### src/rtl/usb_rx_ctrl.sv
// USB full-speed packet receive controller: checks SYNC/PID/length, streams DATA payload
// into the RX FIFO while holding back the last two bytes (CRC16), and reports status.
module usb_rx_ctrl (
  input  logic       clk,
  input  logic       n_rst,
  input  logic       byte_valid,
  input  logic [7:0] rx_byte,
  input  logic       eop,
  input  logic       bit_err,
  input  logic [6:0] buffer_occupancy,
  output logic [2:0] rx_packet,
  output logic       rx_data_ready,
  output logic       rx_transfer_active,
  output logic       rx_error,
  output logic       flush,
  output logic       store_rx_packet_data,
  output logic [7:0] rx_packet_data,
  output logic [2:0] dbg_state
);

  typedef enum logic [2:0] {
    S_IDLE, S_PID, S_TOKEN, S_DATA, S_HSHAKE, S_ERR_WAIT
  } state_t;

  // Handshake: byte_valid/eop/bit_err are single-cycle pulses with no back-pressure;
  // every output is a registered response visible the cycle after the pulse.

  state_t     state, state_d, mid_state;
  logic [1:0] cnt, cnt_mid, cnt_d;
  logic [1:0] fill, fill_mid, fill_d;
  logic [7:0] h0, h1, h0_d, h1_d;
  logic       byte_ev, line_err, byte_err, eop_ev, eop_err, err_any;
  logic       sync_ok, store_now, pid_ok;
  logic [2:0] pid_code;

  logic [2:0] pkt_d;
  logic       ready_d, active_d, err_d, flush_d, store_d;
  logic [7:0] data_d;

  assign dbg_state = state;

  always_ff @(posedge clk or negedge n_rst) begin
    if (!n_rst) state <= S_IDLE;
    else        state <= state_d;
  end

  // Next state: the byte is applied first, then eop against the updated state/count/fill.
  always_comb begin
    byte_ev   = byte_valid & ((state == S_IDLE) | ~bit_err);
    line_err  = bit_err & (state != S_IDLE) & (state != S_ERR_WAIT);
    pid_ok    = (rx_byte[7:4] == ~rx_byte[3:0]);
    case (rx_byte[3:0])
      4'b0001: pid_code = 3'd1;
      4'b1001: pid_code = 3'd2;
      4'b0011: pid_code = 3'd3;
      4'b1011: pid_code = 3'd4;
      4'b0010: pid_code = 3'd5;
      4'b1010: pid_code = 3'd6;
      4'b1110: pid_code = 3'd7;
      default: pid_code = 3'd0;
    endcase
    if (!pid_ok) pid_code = 3'd0;

    mid_state = state;
    cnt_mid   = cnt;
    fill_mid  = fill;
    byte_err  = 1'b0;
    sync_ok   = 1'b0;
    store_now = 1'b0;
    if (line_err) begin
      mid_state = S_ERR_WAIT;
    end else if (byte_ev) begin
      case (state)
        S_IDLE:
          if (rx_byte == 8'h80) begin
            sync_ok   = 1'b1;
            mid_state = S_PID;
          end else begin
            byte_err = 1'b1;
          end
        S_PID:
          case (pid_code)
            3'd1, 3'd2:       mid_state = S_TOKEN;
            3'd3, 3'd4:       mid_state = S_DATA;
            3'd5, 3'd6, 3'd7: mid_state = S_HSHAKE;
            default:          byte_err  = 1'b1;
          endcase
        S_TOKEN:
          if (cnt == 2'd2) byte_err = 1'b1;
          else             cnt_mid  = cnt + 2'd1;
        S_HSHAKE: byte_err = 1'b1;
        S_DATA:
          if (fill == 2'd2) begin
            if (buffer_occupancy >= 7'd64) byte_err  = 1'b1;
            else                           store_now = 1'b1;
          end else begin
            fill_mid = fill + 2'd1;
          end
        default: ;
      endcase
      if (byte_err) mid_state = S_ERR_WAIT;
    end

    // Every eop seen outside IDLE ends the packet, successfully or not.
    eop_ev  = eop & (mid_state != S_IDLE);
    eop_err = 1'b0;
    if (eop_ev) begin
      case (mid_state)
        S_PID:   eop_err = 1'b1;
        S_TOKEN: eop_err = (cnt_mid != 2'd2);
        S_DATA:  eop_err = (fill_mid != 2'd2);
        default: ;
      endcase
    end
    err_any = line_err | byte_err | eop_err;
    state_d = eop_ev ? S_IDLE : mid_state;
  end

  // Registered output and datapath values.
  always_comb begin
    pkt_d   = rx_packet;
    flush_d = 1'b0;
    if (!line_err && byte_ev && state == S_PID && pid_code != 3'd0) begin
      pkt_d   = pid_code;
      flush_d = (pid_code == 3'd3) || (pid_code == 3'd4);
    end
    store_d = store_now;
    data_d  = store_now ? h0 : rx_packet_data;
    ready_d = eop_ev && !eop_err && (mid_state == S_DATA);

    err_d = rx_error;
    if (sync_ok) err_d = 1'b0;
    if (err_any) err_d = 1'b1;

    active_d = rx_transfer_active;
    if (err_any)      active_d = 1'b0;
    else if (flush_d) active_d = 1'b1;
    else if (ready_d) active_d = 1'b0;

    h0_d = h0;
    h1_d = h1;
    if (!line_err && !byte_err && byte_ev && state == S_DATA) begin
      case (fill)
        2'd0:    h0_d = rx_byte;
        2'd1:    h1_d = rx_byte;
        default: begin
          h0_d = h1;
          h1_d = rx_byte;
        end
      endcase
    end
    cnt_d  = (state_d == S_TOKEN) ? cnt_mid : 2'd0;
    fill_d = (state_d == S_DATA) ? fill_mid : 2'd0;
  end

  always_ff @(posedge clk or negedge n_rst) begin
    if (!n_rst) begin
      rx_packet            <= 3'd0;
      rx_data_ready        <= 1'b0;
      rx_transfer_active   <= 1'b0;
      rx_error             <= 1'b0;
      flush                <= 1'b0;
      store_rx_packet_data <= 1'b0;
      rx_packet_data       <= 8'h00;
      cnt                  <= 2'd0;
      fill                 <= 2'd0;
      h0                   <= 8'h00;
      h1                   <= 8'h00;
    end else begin
      rx_packet            <= pkt_d;
      rx_data_ready        <= ready_d;
      rx_transfer_active   <= active_d;
      rx_error             <= err_d;
      flush                <= flush_d;
      store_rx_packet_data <= store_d;
      rx_packet_data       <= data_d;
      cnt                  <= cnt_d;
      fill                 <= fill_d;
      h0                   <= h0_d;
      h1                   <= h1_d;
    end
  end

endmodule

### config.mk
export PLATFORM = asap7
export DESIGN_NAME = usb_rx_ctrl
export DESIGN_NICKNAME = d
export VERILOG_FILES = /design/src/rtl/usb_rx_ctrl.sv
export SDC_FILE = /design/constraint.sdc
export NUM_CORES = 1
export LEC_CHECK = 0
export ABC_AREA = 1
export BUFFER_PORTS_ARGS = -buffer_cell BUFx2_ASAP7_75t_R
export CAP_MARGIN = 10
export CORE_MARGIN = 1
export CORE_UTILIZATION = 40
export CORNER = TC
export CTS_CLUSTER_DIAMETER = 30
export DETAILED_ROUTE_END_ITERATION = 10
export PLACE_DENSITY_LB_ADDON = 0.15
export SLEW_MARGIN = 20
export SYNTH_ARGS = -nofsm -noshare
export SYNTH_HDL_FRONTEND = slang
export SYNTH_SLANG_ARGS = --single-unit
### constraint.sdc
# times in ps, capacitances in fF
create_clock -name clk -period 670 [get_ports clk]
set_input_delay 0 -clock clk [delete_from_list [all_inputs] [get_ports clk]]
set_output_delay 0 -clock clk [all_outputs]
set_load 0.5 [all_outputs]
==> flow_metrics.py, run 1 <==
metrics = {
    "finish": {
        "fin_nets": 398,
        "synthToLayoutAreaGrowth_pct": 22.2,
        "antenna_cells": 0,
        "post-route-util_pct": 49.7,
        "fillCellCount": 536,
        "final_cells": 449,
        "drive_above_1_share_pct": 34.8,
        "design_area_sq_um": 44.9,
    },
    "global_route": {
        "grt_pass1_vias": 2341,
        "grt_usage_pct": 6.02,
        "grt.m4_usage_pct": 2.29,
        "grt-busiest-layer": "M2",
        "grt_first_pass_wirelength_um": 1060,
        "grt_max_degree": 40,
        "use_m3_pct": 11.3,
        "globalRoute.totalOverflow": 0,
        "grt_use_m2_pct": 14.2,
    },
    "timing": {
        "fin_crit_ps": 406,
        "finalSetupTns_ps": 0,
        "rsz0062_at_grt": "no",
        "post-route-period-util_pct": 60.5,
        "relSlewSlack_pct": 46.8,
        "final_max_slew_viol_count": 0,
        "fin_skew_ps": 5.49,
        "worst_pin_slew_ps": 170,
        "max_freq_mhz": 2470,
        "setup_ws_ps": 264,
        "setup_viol": 0,
        "hold_viol": 0,
        "hold_ws_ps": 1.27,
    },
    "synth": {
        "synth_xor_area_share_pct": 3.49,
        "synth_top_area_share_pct": 40.2,
        "synth_top_cell_by_area": "DFFASRHQNx1",
        "synthTopCellsByArea": "DFFASRHQNx1, NAND2x1, OA21x2, NOR2x1, INVx1",
        "yosysWarnings": 1,
        "async_flop_share_pct": 100,
        "ys_types": 28,
        "ys_seq_area_share_pct": 40.2,
        "ys_ff_latch": 39,
        "synth_fa_ha_area_share_pct": 0,
        "synth_compound_area_share_pct": 19.3,
        "avgSynthCellArea_sq_um": 0.131,
        "syn-instance-count": 281,
        "synth_top_flop_cell": "DFFASRHQNx1",
        "synth_comb_area_leader": "simple AND/OR/NAND/NOR gates",
        "synthTopCellsByCount": "INVx1, DFFASRHQNx1, NAND2x1",
        "syn-cell-area_sq_um": 36.8,
        "yosysMostFrequentCell": "INVx1",
        "synthSimpleGateAreaFrac_pct": 28.7,
    },
    "setup_path": {
        "crit_fanout": 5,
        "crit-reg2reg-capture": "rx_error$_DFFE_PN0P_",
        "rrSetupSlack_ps": 264,
        "arrival_ps": 446,
        "endpoint_kind": "flip-flop",
        "timing.rr.start": "dbg_state[0]$_DFF_PN0_",
        "cp.required_ps": 710,
        "r2r_cells": 15,
        "crit_end": "rx_error$_DFFE_PN0P_",
        "critPathKind": "reg -> reg",
        "crit_path_start_kind": "flip-flop",
        "crit_path_start": "dbg_state[0]$_DFF_PN0_",
    },
    "clock_network": {
        "numClockSinks": 39,
        "ctsHtreeMaxLevel": 2,
        "clk_pin_slew_ps": 43,
        "clk_latency_ps": 56,
        "clockRootBuffer": "BUFx2",
        "cts_buffers": 5,
        "cts_tree": "built",
        "cts_resized": 0,
        "max-clock-path-buffers": 2,
    },
    "pwr": {
        "p_int_mw": 0.0699,
        "power.density_mw_per_mm2": 2540,
        "p_sw_share_pct": 38.7,
        "p_leak_nw": 34.4,
        "clkPwrFrac_pct": 32.2,
        "vdd_drop_max_uv": 1000,
        "pwr-share-comb_pct": 24.2,
        "seqPwrFrac_pct": 43.6,
        "switchingPower_mw": 0.0442,
        "total_power_mw": 0.114,
    },
    "place": {
        "post-place-ws_ps": 273,
        "place_area_sq_um": 41.9,
        "hpwl_um": 464,
        "port_buffers": 32,
        "dp.cells": 411,
        "globalplace.congestion": 0.527,
    },
    "hold_path": {
        "hold_path.class": "in -> async",
    },
    "job": {
        "max-cap-violations": 0,
    },
    "die": {
        "fp.dieH_um": 11.6,
        "die-area_sq_um": 134,
        "core_area_sq_um": 90.3,
        "die_w_um": 11.6,
        "fp-row-count": 35,
        "initial_core_util_pct": 40.7,
        "top_level_ports": 39,
    },
    "route": {
        "drc": 0,
        "drtPass1Iterations": 3,
        "drt_iter0_drc": 34,
        "routed_wl_um": 618,
        "avgRoutedWirePerCell_um": 1.38,
        "num_vias": 2458,
        "viasPerCell": 5.47,
        "ant_nets": 0,
    },
    "status": {
        "outcome": "complete, no violations",
    },
}
-- how the worst min path moves through the flow --
stage,cells after the start,end,slack (ps)
after floorplan,0,cnt[0]$_DFF_PN0_,-21
after global placement,2,dbg_state[1]$_DFF_PN0_,21
after detailed placement,2,dbg_state[1]$_DFF_PN0_,21
after CTS,4,h1[6]$_DFFE_PN0P_,0.9
after global routing,4,h0[4]$_DFFE_PN0P_,3
final,3,rx_packet[1]$_DFFE_PN0P_,1
-- logic make-up after synthesis --
group | Yosys count
flip-flops | 39
other | 1
AO/OA/AOI/OAI | 67
AND/OR/NAND/NOR | 110
buffers and inverters | 56
XOR/XNOR | 8
-- worst max-delay path: stages (launching register included) --
cell         delay (ps)
DFFASRHQNx1          80
INVx1                29
AND3x1               34
NAND2x1              12
OAI21x1              15
AOI21x1              20
OAI21x1              22
AOI21x1              21
NAND2x1              32
NOR2x2               28
NAND2x2              21
NAND2x2              13
INVx2                 9
NOR2x1               11
OAI21x1              17
OR2x2                23
-- cell type report --
| type | count | area (sq um) | share of cell area [%] |
|---|---|---|---|
| inverters | 46 | 2.08 | 4.64 |
| tie cells | 39 | 1.71 | 3.80 |
| repair buffers | 62 | 4.52 | 10.1 |
| multi-input cells | 185 | 18.9 | 42.2 |
| well taps | 70 | 2.04 | 4.54 |
| clock buffers | 5 | 0.365 | 0.811 |
| flip-flops and latches | 39 | 14.8 | 32.9 |
| clock inverters | 3 | 0.481 | 1.07 |
-- flip-flops by register name, summed over array words and instances (netlist names) --
signal,cells
h1,8
cnt,2
fill,2
store_rx_packet_data,1
dbg_state,3
rx_error,1
rx_transfer_active,1
h0,8
rx_data_ready,1
flush,1
rx_packet_data,8
rx_packet,3
-- metal layers --
layer | up-vias | wire (um)
M4 | 22 | 49
M7 | - | 0
M2 | 1309 | 260
M6 | 0 | 0
M1 | 1039 | -
M5 | 0 | 20
M3 | 88 | 288
-- power groups by stage --
stage / logic (mW) / clock network (mW) / registers [mW]
2_1_floorplan: 0.0197 / 0 / 0.0515
3_3_place_gp: 0.0251 / 0 / 0.0517
3_5_place_dp: 0.0252 / 0 / 0.0516
4_1_cts: 0.0276 / 0.0377 / 0.0497
5_1_grt: 0.0294 / 0.0398 / 0.0498
6_report: 0.0277 / 0.0367 / 0.0497
-- cell usage in the layout, fill, tap and decap left out, types with 11 or more instances in the layout --
| master | instances |
|---|---|
| INVx1 | 41 |
| BUFx2 | 67 |
| NAND2x1 | 38 |
| AO21x1 | 15 |
| OAI21x1 | 11 |
| OA21x2 | 29 |
| DFFASRHQNx1 | 39 |
| AND3x1 | 12 |
| TIEHIx1 | 39 |
| NOR2x1 | 29 |
-- timing repair --
action / in CTS / in global routing
hold buffers: 27 / 3
hold endpoints to repair: 65 / 3
setup buffers: 0 / 0
endpoints found under the setup margin: 0 / 0
Power figures use the tool's default switching activity.
==> inputs of run 2 (changes only) <==
==> constraint.sdc (replaced) <==
# times in ps, capacitances in fF
create_clock -name clk -period 420 [get_ports clk]
set_input_delay 0 -clock clk [delete_from_list [all_inputs] [get_ports clk]]
set_output_delay 0 -clock clk [all_outputs]
set_load 0.5 [all_outputs]
==> run 2 against run 1 <==
Against the previous run: the flow now finishes with violations (negative hold slack); register-to-register slack worse by 240 ps; power increased by 59%; wire length grew 0.16%; critical endpoint unchanged; highest routed layer unchanged.
==> flow_metrics.py, run 2 (synthesis gave the netlist of run 1 again) <==
metrics = {
    "route": {
        "drc": 0,
        "drtPass1Iterations": 2,
        "routed_wl_um": 619,
        "ant_nets": 0,
        "avgRoutedWirePerCell_um": 1.38,
        "drt_iter0_drc": 58,
        "num_vias": 2482,
        "viasPerCell": 5.54,
    },
    "timing": {
        "final_max_slew_viol_count": 0,
        "post-route-period-util_pct": 93.0,
        "hold_ws_ps": -1.17,
        "finalSetupTns_ps": 0,
        "max_freq_mhz": 2560,
        "relSlewSlack_pct": 45.2,
        "fin_skew_ps": 5.60,
        "worst_pin_slew_ps": 175,
        "hold_viol": 9,
        "setup_ws_ps": 29.2,
        "setup_viol": 0,
        "fin_crit_ps": 391,
        "rsz0062_at_grt": "no",
    },
    "place": {
        "place_area_sq_um": 42.0,
        "port_buffers": 32,
        "dp.cells": 412,
        "hpwl_um": 468,
        "globalplace.congestion": 0.525,
        "post-place-ws_ps": 25.8,
    },
    "finish": {
        "fillCellCount": 529,
        "synthToLayoutAreaGrowth_pct": 22.0,
        "post-route-util_pct": 49.7,
        "final_common_cell": "BUFx2",
        "reg_top3": "h0: 8 flops, h1: 8 flops, rx_packet_data: 8 flops",
        "layout_common_cells": "BUFx2, INVx1, DFFASRHQNx1, TIEHIx1, NAND2x1",
        "antenna_cells": 0,
        "fin_nets": 397,
        "design_area_sq_um": 44.9,
        "drive_above_1_share_pct": 34.7,
        "final_cells": 448,
    },
    "clock_network": {
        "cts_resized": 0,
        "clockRootBuffer": "BUFx2",
        "ctsHtreeMaxLevel": 2,
        "clk_pin_slew_ps": 45,
        "max-clock-path-buffers": 2,
        "clk_latency_ps": 56,
        "cts_buffers": 5,
        "numClockSinks": 39,
        "cts_tree": "built",
    },
    "global_route": {
        "grt_first_pass_wirelength_um": 1090,
        "globalRoute.totalOverflow": 0,
        "grt_pass1_vias": 2463,
        "grt_usage_pct": 6.13,
        "grt_max_degree": 40,
    },
    "setup_path": {
        "crit_fanout": 6,
        "crit_path_start_kind": "flip-flop",
        "crit_chain": "INVx2 > AND3x1 > NAND2x1 > OAI21x1 > AOI21x1 > OAI21x1 > AOI21x1 > NAND2x1 > NOR2x2 > NAND2x2 > NAND2x2 > INVx2 > NOR2x1 > OAI21x1 > OR2x2",
        "r2r_cells": 15,
        "arrival_ps": 435,
        "endpoint_kind": "flip-flop",
        "crit_path_frequent_cell": "OAI21x1",
        "critPathKind": "reg -> reg",
        "cp.required_ps": 464,
        "crit_slowest_cell": "DFFASRHQNx1",
        "max_stage_delay_ps": 78,
    },
    "hold_path": {
        "hold_path.class": "in -> async",
    },
    "pwr": {
        "p_leak_nw": 34.4,
        "total_power_mw": 0.182,
        "vdd_drop_max_uv": 1410,
        "power.density_mw_per_mm2": 4050,
    },
    "die": {
        "core_area_sq_um": 90.3,
        "fp-row-count": 35,
        "top_level_ports": 39,
        "die-area_sq_um": 134,
        "fp.dieH_um": 11.6,
        "initial_core_util_pct": 40.7,
        "die_w_um": 11.6,
    },
    "status": {
        "outcome": "complete, but fails checks",
        "violations": "negative hold slack",
    },
    "job": {
        "max-cap-violations": 0,
    },
}
run 2: changes by cell type in the layout (fill, tap and decap cells not counted):
cell   before  now
BUFx3       0    2
BUFx2      67   64
run 2: routing by layer:
layer  track usage [%]  wire, um
M3                12.5       299
M7                   0         0
M2                13.8       260
M6                   0         0
M5                1.82        19
M4                1.87        39
run 2: power by group:
part,switching (mW),total [mW],internal [mW]
sequential,0.00136,0.0793,0.0779
combinational,0.0269,0.0447,0.0178
clock,0.0417,0.0579,0.0162
run 2: final cells by class:
cell class	count	area, sq um	share of cell area [%]
clock inverters	3	0.481	1.07
well taps	70	2.04	4.55
tie cells	39	1.71	3.80
flip-flops and latches	39	14.8	32.9
multi-input cells	185	18.9	42.2
repair buffers	61	4.48	9.97
inverters	46	2.08	4.65
clock buffers	5	0.365	0.812
run 2: worst max-delay path, delay by kind of cell (launching register included):
kind | cells | cell delay [ps]
buffers and inverters | 2 | 34
DFF | 1 | 78
AOI/OAI and AO/OA | 5 | 90
and+or+nand+nor | 8 | 175
run 2: what timing repair did:
action	in CTS	in global routing
hold buffers	27	0
endpoints found under the setup margin	0	1
endpoints found under the hold margin	65	0
setup buffers	0	1
run 2: path summary, 6_finish.rpt:
path / startpoint / end / slack, ps
min in group clk: rx_byte[4] / h0[4]$_DFFE_PN0P_ / 3
max reg2reg: dbg_state[1]$_DFF_PN0_ / rx_error$_DFFE_PN0P_ / 29
max in group asynchronous: n_rst / cnt[0]$_DFF_PN0_ / 377
min: n_rst / rx_packet_data[4]$_DFFE_PN0P_ / -1
min reg2reg: h0[1]$_DFFE_PN0P_ / rx_packet_data[1]$_DFFE_PN0P_ / 64
max: dbg_state[1]$_DFF_PN0_ / rx_error$_DFFE_PN0P_ / 29
==> inputs of run 3 (changes only) <==
--- a/config.mk
+++ b/config.mk
@@ -9,11 +9,11 @@
 export BUFFER_PORTS_ARGS = -buffer_cell BUFx2_ASAP7_75t_R
 export CAP_MARGIN = 10
 export CORE_MARGIN = 1
-export CORE_UTILIZATION = 40
+export CORE_UTILIZATION = 50
 export CORNER = TC
 export CTS_CLUSTER_DIAMETER = 30
 export DETAILED_ROUTE_END_ITERATION = 10
-export PLACE_DENSITY_LB_ADDON = 0.15
+export PLACE_DENSITY = 0.68
 export SLEW_MARGIN = 20
 export SYNTH_ARGS = -nofsm -noshare
 export SYNTH_HDL_FRONTEND = slang
==> run 3 against run 2 <==
Against the previous run: the flow now finishes without violations; clock power increased by 9.2%; register-to-register slack got worse by 5 ps; setup slack got worse by 5.1 ps; fmax decreased by 1.3%; combinational power decreased by 2%; sequential power about the same.
==> flow_metrics.py, run 3 (synthesis gave the netlist of run 1 again) <==
metrics = {
    "setup_path": {
        "endpoint_kind": "flip-flop",
        "crit_fanout": 6,
        "cp.required_ps": 464,
        "arrival_ps": 439,
        "crit_path_start": "dbg_state[0]$_DFF_PN0_",
        "crit_path_start_kind": "flip-flop",
        "timing.rr.start": "dbg_state[0]$_DFF_PN0_",
        "rrSetupSlack_ps": 24,
        "crit-reg2reg-capture": "rx_error$_DFFE_PN0P_",
        "r2r_cells": 15,
        "critPathKind": "reg -> reg",
    },
    "route": {
        "avgRoutedWirePerCell_um": 1.35,
        "drt_iter0_drc": 7,
        "drtPass1Iterations": 2,
        "viasPerCell": 5.64,
        "ant_nets": 0,
        "drc": 0,
        "routed_wl_um": 587,
        "num_vias": 2452,
    },
    "finish": {
        "reg_top3": "h0: 8 flops, h1: 8 flops, rx_packet_data: 8 flops",
        "synthToLayoutAreaGrowth_pct": 20.1,
        "layout_common_cells": "BUFx2, INVx1, DFFASRHQNx1, TIEHIx1, NAND2x1",
        "fin_nets": 392,
        "final_common_cell": "BUFx2",
        "drive_above_1_share_pct": 33.8,
        "antenna_cells": 0,
        "post-route-util_pct": 61.8,
    },
    "status": {
        "outcome": "complete, no violations",
    },
    "timing": {
        "post-route-period-util_pct": 94.2,
        "setup_viol": 0,
        "fin_crit_ps": 396,
        "rsz0062_at_grt": "no",
        "relSlewSlack_pct": 46.7,
        "hold_viol": 0,
        "fin_skew_ps": 6.20,
        "worst_pin_slew_ps": 171,
        "hold_ws_ps": 0.570,
        "finalSetupTns_ps": 0,
        "final_max_slew_viol_count": 0,
        "max_freq_mhz": 2530,
    },
    "place": {
        "globalplace.congestion": 0.582,
        "hpwl_um": 447,
        "port_buffers": 32,
    },
    "hold_path": {
        "hold_end": "store_rx_packet_data$_DFF_PN0_",
        "hold_path.class": "in -> reg",
        "min_path_cells": 3,
        "worstHoldStart": "buffer_occupancy[6]",
    },
    "clock_network": {
        "cts_setup_buffers": 0,
        "ctsHtreeMaxLevel": 2,
        "clk_pin_slew_ps": 40,
        "clk_latency_ps": 55,
        "cts_tree": "built",
        "clockRootBuffer": "BUFx2",
        "cts_buffers": 5,
        "numClockSinks": 39,
        "max-clock-path-buffers": 2,
    },
    "die": {
        "initial_core_util_pct": 51.5,
        "core_area_sq_um": 71.4,
        "top_level_ports": 39,
        "die_w_um": 10.6,
        "die-area_sq_um": 112,
        "fp.dieH_um": 10.6,
        "fp-row-count": 31,
    },
    "global_route": {
        "globalRoute.totalOverflow": 0,
        "grt_first_pass_wirelength_um": 1030,
        "grt_usage_pct": 7.05,
        "grt_pass1_vias": 2335,
        "grt_max_degree": 40,
    },
    "pwr": {
        "power.density_mw_per_mm2": 4220,
        "p_leak_nw": 34.0,
        "vdd_drop_max_uv": 1330,
        "total_power_mw": 0.186,
    },
    "job": {
        "max-cap-violations": 0,
    },
}
run 3: changes by cell type in the layout (fill, tap and decap cells not counted):
| cell | change |
|---|---|
| CKINVDCx5p33 | -1 |
| BUFx10 | +1 |
| INVx5 | +1 |
| INVx4 | -1 |
| BUFx3 | -2 |
| BUFx2 | -3 |
run 3: stage by stage:
step | worst slack (ps) | cells | area [sq um]
3_5_place_dp | 30.6 | 403 | 41.7
6_report | 24.2 | 435 | 44.1
5_1_grt | 8.68 | 435 | 44.1
3_3_place_gp | 35.0 | 403 | 41.7
2_1_floorplan | 55.0 | 319 | 38.4
4_1_cts | 25.7 | 435 | 44.1
run 3: worst max-delay path: stages, from the launching register on:
cell and delay, ps:
DFFASRHQNx1 79, INVx1 29, AND3x1 35, NAND2x1 12
OAI21x1 15, AOI21x1 19, OAI21x1 21, OAI21x1 16
NAND2x1 35, NOR2x2 27, NAND2x2 21, NAND2x2 13
INVx2 9, NOR2x1 11, OAI21x1 16, OR2x2 22
run 3: power breakdown:
| group | switching [mW] | internal (mW) |
|---|---|---|
| Clock | 0.0386 | 0.0246 |
| Combinational | 0.0267 | 0.0169 |
| Sequential | 0.00146 | 0.0780 |
run 3: worst max path at each step:
| stage | endpoint |
|---|---|
| final | rx_error$_DFFE_PN0P_ |
| after global routing | rx_error$_DFFE_PN0P_ |
| after CTS | rx_error$_DFFE_PN0P_ |
| after detailed placement | rx_error$_DFFE_PN0P_ |
| after global placement | rx_error$_DFFE_PN0P_ |
| after floorplan | rx_error$_DFFE_PN0P_ |
run 3: layer usage:
| metal | vias up | wire [um] | GRT usage, % |
|---|---|---|---|
| M7 | - | 0 | 0 |
| M6 | 0 | 0 | 0 |
| M5 | 0 | 15 | 1.86 |
| M4 | 20 | 53 | 2.59 |
| M3 | 102 | 263 | 13.1 |
| M2 | 1303 | 255 | 17.0 |
| M1 | 1027 | - | - |
run 3: timing repair:
| action | 4_1_cts | 5_1_grt |
|---|---|---|
| endpoints found under the hold margin | 64 | 0 |
| hold buffers | 24 | 0 |
| gates resized for setup | 0 | 0 |
run 3: cell type report:
| class | instances | area, sq um |
|---|---|---|
| repair buffers | 56 | 4.08 |
| multi-input cells | 185 | 18.9 |
| inverters | 46 | 2.08 |
| clock buffers | 6 | 0.569 |
| tie cells | 39 | 1.71 |
| flip-flops and latches | 39 | 14.8 |
| well taps | 62 | 1.81 |
| fillers | 402 | 27.3 |
| clock inverters | 2 | 0.175 |
